===== src/rtl/mem_ctrl_pkg.sv =====
// mem_ctrl_pkg -- shared definitions for the memory arbiter controller.
//   state_t   : controller states IDLE / WAIT / DONE / ERR
//   gnt_t     : which requester owns the current access (fetch or data)
//   MAS_*     : memory access size encodings carried on d_mas / m_mas
//   mem_cmd_t : the memory-side command captured on a legal grant
package mem_ctrl_pkg;

  typedef enum logic [1:0] {
    IDLE = 2'b00,
    WAIT = 2'b01,
    DONE = 2'b10,
    ERR  = 2'b11
  } state_t;

  typedef enum logic {
    GNT_FETCH = 1'b0,
    GNT_DATA  = 1'b1
  } gnt_t;

  localparam logic [1:0] MAS_BYTE = 2'b00;
  localparam logic [1:0] MAS_HALF = 2'b01;
  localparam logic [1:0] MAS_WORD = 2'b10;

  typedef struct packed {
    logic        rw;     // 1 = read, 0 = write
    logic [1:0]  mas;
    logic [31:0] addr;
    logic [31:0] wdata;
  } mem_cmd_t;

endpackage


===== src/rtl/mem_align_chk.sv =====
// mem_align_chk -- legality check for a memory access.
//   addr[1:0]  in  low address bits of the access
//   mas        in  access size (MAS_BYTE / MAS_HALF / MAS_WORD; 2'b11 is illegal)
//   misaligned out 1 when the access may not be issued to memory
module mem_align_chk
  import mem_ctrl_pkg::*;
(
  input  logic [1:0] addr,
  input  logic [1:0] mas,
  output logic       misaligned
);

  always_comb begin
    // NOTE: assign a default before the case so no path leaves the output unassigned (no latch).
    misaligned = 1'b0;
    case (mas)
      MAS_BYTE: misaligned = 1'b0;
      MAS_HALF: misaligned = addr[0];
      MAS_WORD: misaligned = (addr != 2'b00);
      default:  misaligned = 1'b1;
    endcase
  end

endmodule


===== src/rtl/mem_arbiter_ctrl.sv =====
// mem_arbiter_ctrl -- two-port (fetch / data) round-robin arbiter in front of a
// single handshaked memory port.
//   clk                         in   single clock, all state changes on posedge
//   clr                         in   synchronous active-low reset
//   f_req, f_addr               in   fetch request (level) and word address
//   f_done, f_err               out  one-cycle completion / error pulses, fetch port
//   d_req, d_rw, d_mas          in   data request (level), direction (1 = read), size
//   d_addr, d_wdata             in   data address and write data
//   d_done, d_err               out  one-cycle completion / error pulses, data port
//   rdata                       out  data of the last completed read
//   m_mfa, m_rw, m_mas,
//   m_addr, m_wdata             out  memory command, stable while m_mfa = 1
//   m_mfc, m_rdata              in   memory function complete and read data
// Optional feature: define MEM_TIMEOUT_EN to abort a WAIT that sees no m_mfc
// within TIMEOUT_CYCLES cycles (the access then ends in ERR).
module mem_arbiter_ctrl
  import mem_ctrl_pkg::*;
#(
  parameter int TIMEOUT_CYCLES = 15
) (
  input  logic        clk,
  input  logic        clr,
  input  logic        f_req,
  input  logic [31:0] f_addr,
  output logic        f_done,
  output logic        f_err,
  input  logic        d_req,
  input  logic        d_rw,
  input  logic [1:0]  d_mas,
  input  logic [31:0] d_addr,
  input  logic [31:0] d_wdata,
  output logic        d_done,
  output logic        d_err,
  output logic [31:0] rdata,
  output logic        m_mfa,
  output logic        m_rw,
  output logic [1:0]  m_mas,
  output logic [31:0] m_addr,
  output logic [31:0] m_wdata,
  input  logic        m_mfc,
  input  logic [31:0] m_rdata
);

  state_t   state;
  state_t   state_nxt;
  gnt_t     last_grant;   // requester granted most recently; loses the next tie
  gnt_t     grant;        // owner of the access in flight
  gnt_t     gnt_sel;
  logic     gnt_valid;
  mem_cmd_t cmd_sel;
  mem_cmd_t cmd;
  logic     misaligned;
  logic     timeout_hit;

  // Arbitration: a lone requester wins; on a tie the one not granted last wins.
  // Fetch is always a word read.
  always_comb begin
    gnt_valid = f_req | d_req;
    gnt_sel   = GNT_FETCH;
    if (f_req && d_req) begin
      gnt_sel = (last_grant == GNT_DATA) ? GNT_FETCH : GNT_DATA;
    end else if (d_req) begin
      gnt_sel = GNT_DATA;
    end
    cmd_sel = '{rw: 1'b1, mas: MAS_WORD, addr: f_addr, wdata: 32'h0};
    if (gnt_sel == GNT_DATA) begin
      cmd_sel = '{rw: d_rw, mas: d_mas, addr: d_addr, wdata: d_wdata};
    end
  end

  mem_align_chk u_align_chk (
    .addr       (cmd_sel.addr[1:0]),
    .mas        (cmd_sel.mas),
    .misaligned (misaligned)
  );

`ifdef MEM_TIMEOUT_EN
  localparam int CNT_W = $clog2(TIMEOUT_CYCLES + 1);

  logic [CNT_W-1:0] wait_cnt;

  // Counts completed WAIT cycles; cleared whenever the controller is not waiting.
  always_ff @(posedge clk) begin
    if (!clr) begin
      wait_cnt <= '0;
    end else if (state != WAIT) begin
      wait_cnt <= '0;
    end else if (!m_mfc && !timeout_hit) begin
      wait_cnt <= wait_cnt + CNT_W'(1);
    end
  end

  // Fires in the TIMEOUT_CYCLES-th WAIT cycle; m_mfc in that cycle still wins.
  assign timeout_hit = (state == WAIT) && (wait_cnt == CNT_W'(TIMEOUT_CYCLES - 1));
`else
  // Without the timeout feature WAIT never gives up. The always-false term keeps
  // the parameter referenced in this build.
  assign timeout_hit = (TIMEOUT_CYCLES < 0);
`endif

  // State register.
  always_ff @(posedge clk) begin
    // NOTE: sequential state uses non-blocking assignments so every flop samples pre-edge values.
    if (!clr) begin
      state <= IDLE;
    end else begin
      state <= state_nxt;
    end
  end

  // Next-state logic. Requests are only looked at in IDLE; m_mfc only in WAIT.
  always_comb begin
    state_nxt = state;
    case (state)
      IDLE: begin
        if (gnt_valid) begin
          state_nxt = misaligned ? ERR : WAIT;
        end
      end
      WAIT: begin
        if (m_mfc) begin
          state_nxt = DONE;
        end else if (timeout_hit) begin
          state_nxt = ERR;
        end
      end
      DONE:    state_nxt = IDLE;
      ERR:     state_nxt = IDLE;
      default: state_nxt = IDLE;
    endcase
  end

  // Grant bookkeeping, command capture and read-data capture. The command is
  // captured only for legal grants, so it stays stable for the whole WAIT
  // even if the requester drops or changes its inputs.
  always_ff @(posedge clk) begin
    if (!clr) begin
      grant      <= GNT_FETCH;
      last_grant <= GNT_DATA;
      cmd        <= '0;
      rdata      <= '0;
    end else begin
      if (state == IDLE && gnt_valid) begin
        grant      <= gnt_sel;
        last_grant <= gnt_sel;
        if (!misaligned) begin
          cmd <= cmd_sel;
        end
      end
      if (state == WAIT && m_mfc && cmd.rw) begin
        rdata <= m_rdata;
      end
    end
  end

  // Outputs are decoded from registered state only, so no input reaches an
  // output combinationally.
  always_comb begin
    m_mfa  = 1'b0;
    f_done = 1'b0;
    f_err  = 1'b0;
    d_done = 1'b0;
    d_err  = 1'b0;
    case (state)
      WAIT: m_mfa = 1'b1;
      DONE: begin
        if (grant == GNT_FETCH) f_done = 1'b1;
        else                    d_done = 1'b1;
      end
      ERR: begin
        if (grant == GNT_FETCH) f_err = 1'b1;
        else                    d_err = 1'b1;
      end
      default: ;
    endcase
  end

  assign m_rw    = cmd.rw;
  assign m_mas   = cmd.mas;
  assign m_addr  = cmd.addr;
  assign m_wdata = cmd.wdata;

endmodule


===== config.mk =====
export PLATFORM = asap7
export DESIGN_NAME = mem_arbiter_ctrl
export DESIGN_NICKNAME = d
export VERILOG_FILES = /design/src/rtl/mem_ctrl_pkg.sv /design/src/rtl/mem_align_chk.sv /design/src/rtl/mem_arbiter_ctrl.sv
export SDC_FILE = /design/constraint.sdc
export NUM_CORES = 1
export LEC_CHECK = 0
export BUFFER_PORTS_ARGS = -buffer_cell BUFx4_ASAP7_75t_R
export CAP_MARGIN = 20
export CORE_UTILIZATION = 50
export CORNER = WC
export DETAILED_ROUTE_END_ITERATION = 6
export PLACE_DENSITY_LB_ADDON = 0.25
export SETUP_SLACK_MARGIN = 50.0
export SKIP_CTS_REPAIR_TIMING = 1
export SYNTH_ARGS = -nofsm -noshare
export SYNTH_HDL_FRONTEND = slang
export SYNTH_SLANG_ARGS = --single-unit

===== constraint.sdc =====
# times in ps, capacitances in fF
create_clock -name clk -period 483 [get_ports clk]
set_input_delay 0 -clock clk [delete_from_list [all_inputs] [get_ports clk]]
set_output_delay 0 -clock clk [all_outputs]
set_load 0.5 [all_outputs]

==> Implementation_results.wiki, run 1 <==
{| class="wikitable"
! Metric !! Value
|-
| Result of the run || complete, but fails checks
|-
| Violated checks || negative hold slack
|-
| Max Clk Rate || 2361 MHz
|-
| Overflow after GRT || 0
|-
| Port Buffer Count || 239
|-
| Full die area || 200.1 sq um
|-
| Antenna diode count || 0
|-
| Total leakage power || 1565 nW
|-
| Setup TNS || 0 ps
|-
| Library cell with the largest summed area after synthesis || DFFHQNx1_ASAP7_75t_R
|-
| Max Cap Viol || 0
|-
| M4 routed wirelength || 254 um
|-
| Drt total wl || 1837 um
|-
| Clock Root Buffer || BUFx4_ASAP7_75t_R
|-
| Area Overhead vs Synth || 38.68%
|-
| Cell area after synthesis || 73.76 sq um
|-
| Delay of the slowest cell on the worst path || ~110 ps
|-
| Post-layout min period || 423.6 ps
|-
| Kind of launch point of the worst setup path || flip-flop
|-
| Worst Hold Class || input port to flip-flop
|-
| Skew-Pair Late Insertion Delay || 97 ps
|-
| Final net count || 1033
|-
| Maximum level of the CTS H-tree || 3
|-
| Maximum clock skew at final layout || 7.206 ps
|-
| Worst-case setup margin in the final layout || 59.40 ps
|-
| Starting density of the core || 51.33%
|-
| Number of CTS-inserted buffers || 9
|-
| Slew margin rel. || 36.58%
|-
| CP Max Fanout || 64
|-
| Wl on M2 || 582 um
|-
| Final Hold Fails || 35
|-
| Initial drt markers || 167
|-
| Warnings from Yosys || 1
|-
| Non-filler instance count after layout || 990
|-
| Cell breakdown of the critical path || INVx1, OR4x1, BUFx5, NAND2x1, OA211x2
|-
| Buffers & Inverters on Critical Path || 2
|-
| Post-synthesis instance total || 610
|-
| Maximum number of pins on one net before global-route repair || slightly below 70
|-
| Crit path capture type || flip-flop
|-
| TritonRoute pass-1 iters || 4
|-
| Peak supply drop || 1559 uV
|-
| Actual slew at the worst max-slew pin || a little over 200 ps
|-
| Number of vias per cell after detailed routing || 6.336
|-
| # DRC || 0
|-
| Average cell area after synthesis || ~0.12 sq um
|-
| Crit path required time || 559 ps
|-
| Global-route wire length before repair || 2540 um
|-
| Final worst hold slack || -8.570 ps
|-
| Crit-path leading delay family || buffers and inverters
|-
| Die span in y || around 14 um
|-
| GPL Wtd Cong || 0.5785
|-
| Arrival time of data at the critical path endpoint || between 400 and 500 ps
|-
| Unrepaired setup endpoints after global routing || no
|-
| Total power || around 0.45 mW
|-
| Count of final setup violators || 0
|-
| Die boundary width || ~14 um
|-
| Number of nets produced by synthesis || 746
|-
| Routed via count || 6273
|-
| Number of flip-flops and latches in the synthesized netlist || ~100
|-
| Final clock period utilization by the worst path || between 80% and 90%
|-
| Core Box Area || 143.7 sq um
|-
| Worst path slowest cell || DFFHQNx1_ASAP7_75t_R
|-
| Pins Over Slew Limit || 0
|-
| Synth top area cells || DFFHQNx1_ASAP7_75t_R 41%, OA211x2_ASAP7_75t_R 11%, AO21x1_ASAP7_75t_R 8.4%
|-
| Clk slew on worst S/H paths || between 40 and 50 ps
|-
| TritonCTS clock tree || done
|-
| Sequential area share after synthesis || between 40 and 50%
|-
| Via count of the first global-routing pass || 5354
|-
| Num rows || 44
|-
| I/O pins || 240
|-
| WL M3 || approximately 870 um
|-
| Buffers from clock root to sink, at most || 2
|-
| Clock sink count || a little over 100
|-
| Overall track demand over capacity in global routing || roughly a tenth
|-
| Hpwl dp || roughly 1300 um
|-
| Share of Yosys cell area claimed by the top area cell type || 40.72%
|-
| Pwr per Cell Area || 4399 mW/mm^2
|-
| Yosys cell types || 21
|-
| Layout cell share with drive strength beyond 1 || 59.87%
|-
| Count of placed standard cells including taps || 806
|-
| Post-Place Worst Slack || 69.41 ps
|-
| Antenna violation net count after detailed routing || 0
|-
| Average routed wire per standard cell || 1.856 um
|-
| Type of the worst setup path || flip-flop to flip-flop
|}
[power by group]
group | internal [mW] | leakage, nW | total [mW] | switching (mW)
Sequential | 0.216 | 268 | 0.221 | 0.00489
Combinational | 0.0800 | 1270 | 0.126 | 0.0446
Clock | 0.0374 | 25.2 | 0.103 | 0.0655
Total | 0.333 | 1570 | 0.450 | 0.115
[per-layer routing]
layer | up-vias | GRT usage, %
M7 | - | 0
M6 | 0 | 0
M5 | 2 | 5.065
M4 | 147 | 6.526
M3 | 506 | 18.63
M2 | 3133 | 19.26
M1 | 2485 | -
[cell usage in the layout (no fill, tap or decap)]
cell / count
AND2x2_ASAP7_75t_R: 36
AND3x1_ASAP7_75t_R: 5
AND5x1_ASAP7_75t_R: 1
AO21x1_ASAP7_75t_R: 71
AO221x1_ASAP7_75t_R: 1
AO32x1_ASAP7_75t_R: 33
BUFx2_ASAP7_75t_R: 172
BUFx3_ASAP7_75t_R: 3
BUFx4_ASAP7_75t_R: 248
BUFx4f_ASAP7_75t_R: 2
BUFx5_ASAP7_75t_R: 2
BUFx6f_ASAP7_75t_R: 1
DFFHQNx1_ASAP7_75t_R: 102
DFFHQNx2_ASAP7_75t_R: 1
INVx1_ASAP7_75t_R: 108
INVx3_ASAP7_75t_R: 2
INVx5_ASAP7_75t_R: 2
NAND2x1_ASAP7_75t_R: 34
NAND2x2_ASAP7_75t_R: 1
OA211x2_ASAP7_75t_R: 67
OA21x2_ASAP7_75t_R: 1
OAI21x1_ASAP7_75t_R: 2
OAI22x1_ASAP7_75t_R: 1
OR2x2_ASAP7_75t_R: 2
OR3x1_ASAP7_75t_R: 2
OR4x1_ASAP7_75t_R: 2
[final timing paths]
check	from	endpoint	slack [ps]	cells after the start
setup / recovery	state[1]	rdata[3]	59	5
hold / removal	d_wdata[0]	m_wdata[0]	-9	4
hold reg to reg	m_wdata[31]	m_wdata[31]	99	2
setup reg to reg	state[1]	rdata[3]	59	5
[through the flow]
step / utilization (%) / hold slack (ps) / instance area, sq um
6_report: 71.19 / -8.570 / 102.3
5_1_grt: 71.19 / -16.91 / 102.3
4_1_cts: 62.65 / -64.92 / 90.03
3_5_place_dp: 61.56 / 49.50 / 88.46
3_3_place_gp: 61.56 / 48.90 / 88.46
2_1_floorplan: - / 35.05 / 73.76
[cell usage after synthesis, drive strengths merged]
cell type  instances
AO221              1
DFFHQN           103
AND5               1
OAI21              2
NAND2             35
AO32              33
OA21               1
OR2                2
OA211             67
OR3                2
AND3               5
OAI22              1
INV              108
AND2              36
AO21              71
OR4                2
BUF              140
[flip-flops by register name, summed over array words and instances, names as in the netlist]
signal / flops
m_addr: 32
m_wdata: 32
rdata: 32
m_mas: 2
state: 2
grant: 1
last_grant: 1
m_rw: 1
[kinds of logic after synthesis]
kind of cell | Yosys count | share of synthesized area, %
AO/OA/AOI/OAI | 176 | 25.08
buffers and inverters | 248 | 24.19
flip-flops | 103 | 40.72
AND/OR/NAND/NOR | 83 | 10.00
[cell type report]
cell class / instances / area [sq um]
fill: 674 / 41.41
inverter: 108 / 4.724
clock inverter: 4 / 0.3499
clock buffer: 12 / 1.225
sequential: 103 / 30.05
timing repair buffer: 416 / 37.50
tap: 88 / 2.566
multi-input combinational: 259 / 25.88
[worst register-to-register path, stage by stage, from the launching register on]
cell,delay (ps)
DFFHQNx1_ASAP7_75t_R,108
INVx1_ASAP7_75t_R,37
OR4x1_ASAP7_75t_R,62
BUFx5_ASAP7_75t_R,74
NAND2x1_ASAP7_75t_R,74
OA211x2_ASAP7_75t_R,46
(Power assumes the default switching activity.)
==> run 2, diff against run 1 <==
Settings changed: BUFFER_PORTS_ARGS -buffer_cell BUFx4_ASAP7_75t_R to not set, CORE_UTILIZATION 50 to 51, DONT_BUFFER_PORTS set to 1, REMOVE_ABC_BUFFERS set to 1.
==> Implementation_results.wiki, run 2 (same netlist as run 1, synthesis figures left out) <==
{| class="wikitable"
! Metric !! Value
|-
| Critical Path End || m_addr[0]
|-
| Buffers from clock root to sink, at most || 2
|-
| RR Endpoint || m_addr[0]
|-
| Maximum clock skew at final layout || 6.309 ps
|-
| Via count of the first global-routing pass || about 4300
|-
| # DRC || 0
|-
| Number of vias per cell after detailed routing || roughly 7.1
|-
| Max Cap Viol || 0
|-
| Full die area || 196.7 sq um
|-
| Overall track demand over capacity in global routing || 8.379%
|-
| Layout cell share with drive strength beyond 1 || 40.69%
|-
| Global-route wire length before repair || 2087 um
|-
| Area Overhead vs Synth || 1.384%
|-
| Violated checks || negative hold slack
|-
| Crit path capture type || flip-flop
|-
| Skew-Pair Late Insertion Delay || 97 ps
|-
| Count of final setup violators || 0
|-
| Hpwl dp || 1011 um
|-
| Arrival time of data at the critical path endpoint || 507 ps
|-
| Startpoint of the lowest-slack register-to-register path || state[1]
|-
| Most frequent cells in the layout || 119 x BUFx2_ASAP7_75t_R, 108 x INVx1_ASAP7_75t_R, 103 x DFFHQNx1_ASAP7_75t_R, 71 x AO21x1_ASAP7_75t_R, 67 x OA211x2_ASAP7_75t_R
|-
| Kind of launch point of the worst setup path || flip-flop
|-
| Final Hold Fails || 97
|-
| Dominant cell type by count on the critical path || OA211x2_ASAP7_75t_R
|-
| Clock Root Buffer || BUFx4_ASAP7_75t_R
|-
| Actual slew at the worst max-slew pin || 159.7 ps
|-
| Final worst hold slack || -76.59 ps
|-
| Placed Area || around 64 sq um
|-
| Average routed wire per standard cell || roughly 2.1 um
|-
| Clock sink count || 103
|-
| Starting density of the core || 51.79%
|-
| Cell breakdown of the critical path || OA211x2, BUFx3, AO21x1, OA211x2, BUFx2
|-
| First element of the critical path || state[1]
|-
| Depth of the most critical reg-to-reg path || 5
|-
| Clk slew on worst S/H paths || 50 ps
|-
| Final net count || 743
|-
| CP Max Fanout || 37
|-
| Pwr per Cell Area || 5492 mW/mm^2
|-
| Max Clk Rate || 2438 MHz
|-
| Maximum level of the CTS H-tree || 3
|-
| Type of the worst setup path || flip-flop to flip-flop
|-
| TritonRoute pass-1 iters || 4
|-
| Core Box Area || 142.4 sq um
|-
| Final core utilization || 52.51%
|-
| Maximum number of pins on one net before global-route repair || between 100 and 150
|-
| Initial drt markers || roughly 170
|-
| TritonCTS clock tree || done
|-
| Antenna violation net count after detailed routing || 0
|-
| Num rows || 44
|-
| Delay of the slowest cell on the worst path || 116 ps
|-
| Antenna diode count || 0
|-
| Overflow after GRT || 0
|-
| Worst path slowest cell || DFFHQNx1_ASAP7_75t_R
|-
| I/O pins || 240
|-
| Die span in y || around 14 um
|-
| GPL Wtd Cong || 0.5687
|-
| Final clock period utilization by the worst path || 84.93%
|-
| Crit path required time || ~580 ps
|-
| Result of the run || complete, but fails checks
|-
| Worst Hold Class || input port to flip-flop
|-
| Unrepaired setup endpoints after global routing || no
|-
| Number of CTS-inserted buffers || 9
|-
| Worst R2R Setup Slack || 73 ps
|-
| Post-layout min period || 410.2 ps
|-
| Routed via count || around 5000
|-
| Slew margin rel. || between 50% and 60%
|-
| Port Buffer Count || 0
|-
| Most common cell after layout, fill and taps aside || BUFx2_ASAP7_75t_R
|-
| Drt total wl || about 1500 um
|-
| Final design area excluding fillers || ~75 sq um
|-
| Peak supply drop || 1447 uV
|-
| Total leakage power || just over 900 nW
|-
| Die boundary width || 14.03 um
|-
| Pins Over Slew Limit || 0
|}
[run 2: changes by cell type in the layout (fill, tap and decap cells not counted), moves of 2 or more]
cell,delta
BUFx5_ASAP7_75t_R,-2
BUFx4f_ASAP7_75t_R,-2
BUFx2_ASAP7_75t_R,-53
BUFx4_ASAP7_75t_R,-239
[run 2: cell type report]
| class | count | area (sq um) |
|---|---|---|
| timing repair buffer | 126 | 9.492 |
| sequential | 103 | 30.03 |
| multi-input combinational | 259 | 25.88 |
| inverter | 108 | 4.724 |
| fill | 686 | 67.64 |
| clock inverter | 7 | 1.166 |
| tap | 88 | 2.566 |
| clock buffer | 9 | 0.9185 |
[run 2: stage by stage]
stage | TNS, ps | hold slack (ps) | instances | worst slack, ps | power, mW
floorplan | -9495 | 2.857 | 470 | -119.2 | 0.2826
global placement | 0 | 11.12 | 567 | 81.81 | 0.2913
detailed placement | 0 | 11.48 | 567 | 74.17 | 0.2923
CTS | 0 | -106.5 | 583 | 66.44 | 0.3950
global route | 0 | -85.86 | 700 | 55.85 | 0.4241
finish | 0 | -76.59 | 700 | 72.80 | 0.4107
[run 2: worst min-delay path by stage]
stage | slack, ps | end | startpoint | cells past startpoint
detailed placement | 11 | m_wdata[13] | d_wdata[13] | 1
floorplan | 3 | m_mas[1] | clr | 1
CTS | -106 | m_wdata[19] | d_wdata[19] | 1
global route | -86 | m_wdata[19] | d_wdata[19] | 2
global placement | 11 | m_wdata[24] | d_wdata[24] | 1
finish | -77 | m_wdata[19] | d_wdata[19] | 2
[run 2: worst max-delay path: cells and delay by family, from the launching register on]
family,cells,cell delay [ps]
AO/OA/AOI/OAI,3,188
flip-flops,1,116
buffers and inverters,2,100
[run 2: routing by layer]
| layer | global-route usage [%] | vias to the layer above | wire length [um] |
|---|---|---|---|
| M7 | 0 | - | 0 |
| M6 | 0 | 0 | 0 |
| M5 | 6.133 | 0 | 141 |
| M4 | 4.981 | 140 | 220 |
| M3 | 13.82 | 447 | 618 |
| M2 | 16.98 | 2490 | 501 |
| M1 | - | 1905 | - |
[run 2: report_power, final]
part | total (mW) | switching, mW | internal, mW
Clock | 0.109 | 0.0738 | 0.0355
Sequential | 0.221 | 0.00446 | 0.216
Combinational | 0.0808 | 0.0370 | 0.0432
Total | 0.411 | 0.115 | 0.295
==> run 3, diff against run 2 <==
Clock period 483 ps to 377 ps, I/O delays scaled along.
==> Implementation_results.wiki, run 3 (same netlist as run 1, synthesis figures left out) <==
{| class="wikitable"
! Metric !! Value
|-
| Result of the run || complete, but fails checks
|-
| Violated checks || negative hold slack
|-
| Die boundary width || around 14 um
|-
| Max Cap Viol || 0
|-
| Placed Area || 64.49 sq um
|-
| Unrepaired setup endpoints after global routing || yes
|-
| Peak supply drop || 2266 uV
|-
| Switching share of power || 26.51%
|-
| Routed via count || 4752
|-
| TritonCTS clock tree || done
|-
| First element of the critical path || state[0]
|-
| Crit path required time || 455 ps
|-
| Antenna diode count || 0
|-
| Startpoint of the lowest-slack register-to-register path || state[0]
|-
| Average routed wire per standard cell || 2.175 um
|-
| Overflow after GRT || 0
|-
| TritonRoute pass-1 iters || 3
|-
| # DRC || 0
|-
| Count of placed standard cells including taps || 570
|-
| Area of combinational cells with multiple inputs || 25.88 sq um
|-
| Worst Hold Class || input port to flip-flop
|-
| Number of fill cells in the layout || 699
|-
| Clock sink count || 103
|-
| I/O pins || 240
|-
| Final Hold Fails || ~100
|-
| Most frequent cells in the layout || 106 x INVx1_ASAP7_75t_R, 103 x DFFHQNx1_ASAP7_75t_R, 78 x BUFx2_ASAP7_75t_R, 71 x AO21x1_ASAP7_75t_R, 67 x OA211x2_ASAP7_75t_R
|-
| Worst path slowest cell || DFFHQNx1_ASAP7_75t_R
|-
| Area Overhead vs Synth || -0.6916%
|-
| Hpwl dp || 1014 um
|-
| Skew-Pair Late Insertion Delay || 98 ps
|-
| Maximum number of pins on one net before global-route repair || 105
|-
| Antenna violation net count after detailed routing || 0
|-
| Pwr per Cell Area || 7320 mW/mm^2
|-
| Count of final setup violators || 0
|-
| Layout cell share with drive strength beyond 1 || 37.22%
|-
| Sequential cell area in the final layout || 30.03 sq um
|-
| Global-route wire length before repair || 2047 um
|-
| Depth of the most critical reg-to-reg path || 5
|-
| Num rows || between 40 and 50
|-
| CP Max Fanout || 36
|-
| Non-filler instance count after layout || 663
|-
| Net switching power figure || 0.1422 mW
|-
| Post-layout min period || between 300 and 400 ps
|-
| Internal power component || 0.3932 mW
|-
| Actual slew at the worst max-slew pin || ~110 ps
|-
| Total leakage power || 907.1 nW
|-
| Die span in y || between 10 and 15 um
|-
| GPL Wtd Cong || between 0.5 and 0.6
|-
| Number of vias per cell after detailed routing || 7.167
|-
| Via count of the first global-routing pass || 4159
|-
| Proportion of power drawn by the clock network || between 20% and 30%
|-
| Starting density of the core || 51.79%
|-
| Maximum clock skew at final layout || 6.727 ps
|-
| Port Buffer Count || 0
|-
| Arrival time of data at the critical path endpoint || 438 ps
|-
| Hold path startpoint || clr
|-
| Most common cell after layout, fill and taps aside || INVx1_ASAP7_75t_R
|-
| Pins Over Slew Limit || 0
|-
| Slew margin rel. || 64.72%
|-
| Endpoint of the worst hold-timing path || m_mas[1]
|-
| Initial drt markers || 164
|-
| Crit path capture type || flip-flop
|-
| Type of the worst setup path || flip-flop to flip-flop
|-
| Final clock period utilization by the worst path || 95.52%
|-
| Clock Root Buffer || BUFx4_ASAP7_75t_R
|-
| Final worst hold slack || -89.35 ps
|-
| Drt total wl || 1442 um
|-
| Clk slew on worst S/H paths || 48 ps
|-
| Combinational share of power || 17.7%
|-
| Cell breakdown of the critical path || BUFx2, OR4x1, BUFx10, NAND2x1, OA211x2
|-
| Number of CTS-inserted buffers || 9
|-
| Delay of the slowest cell on the worst path || 105 ps
|-
| Buffers from clock root to sink, at most || 2
|-
| Kind of launch point of the worst setup path || flip-flop
|-
| Worst R2R Setup Slack || 17 ps
|-
| Max Clk Rate || 2777 MHz
|-
| Core Box Area || ~140 sq um
|-
| Reg power frac || 52.7%
|-
| RR Endpoint || rdata[1]
|-
| Final design area excluding fillers || 73.25 sq um
|-
| Final net count || 706
|-
| Maximum level of the CTS H-tree || 3
|-
| Depth of the worst hold-timing path || 1
|-
| Overall track demand over capacity in global routing || 8.261%
|-
| Full die area || 196.7 sq um
|}
## run 3: cell count changes in the layout (fill, tap and decap cells not counted), sizes merged
cell,previous run,this run
INV,113,111
BUF,135,99
CKINVDC,2,3
## run 3: layout make-up
type	instances	share of cell area, %
clock buffer	10	1.851
clock inverter	6	1.752
inverter	108	6.489
multi-input combinational	259	35.33
sequential	103	41.00
tap	88	3.503
timing repair buffer	89	10.07
## run 3: per-stage QoR
stage               hold WS (ps)  setup WS, ps  power [mW]  setup TNS (ps)  util (%)
finish                    -89.35         16.89      0.5362               0     51.43
global route              -101.3         10.15      0.5520               0     51.43
CTS                       -105.9         13.09      0.5260               0     47.13
detailed placement         11.43         19.52      0.3753               0     45.28
global placement           11.17         24.07      0.3746               0     45.28
floorplan                  2.857        -225.2      0.3618          -19989         -
## run 3: routing by layer
metal	part of all wire [%]	vias to the layer above	global-route usage [%]	wire length [um]
M7	0	-	0	0
M3	41	427	13.32	589
M1	-	1831	-	-
M6	0	0	0	0
M4	17	152	6.424	246
M5	9.3	0	5.624	134
M2	33	2342	16.12	472
## run 3: worst max-delay path, delay by kind of cell, from the launching register on
family | cells | cell delay [ps]
DFF | 1 | 105
and+or+nand+nor | 2 | 88
buffers and inverters | 2 | 98
AOI/OAI and AO/OA | 1 | 40
## run 3: worst max-delay path by stage
stage	endpoint	slack [ps]	depth (start not counted)
after global placement	m_wdata[2]	24	4
after detailed placement	rdata[2]	20	5
after floorplan	rdata[0]	-225	3
after CTS	rdata[13]	13	5
after global routing	rdata[31]	10	5
final	rdata[1]	17	5
## run 3: power by group through the flow
stage / sequential [mW] / combinational (mW) / clock, mW
2_1_floorplan: 0.294 / 0.0681 / 0
3_3_place_gp: 0.294 / 0.0809 / 0
3_5_place_dp: 0.294 / 0.0815 / 0
4_1_cts: 0.282 / 0.0818 / 0.162
5_1_grt: 0.283 / 0.101 / 0.168
6_report: 0.282 / 0.0951 / 0.159
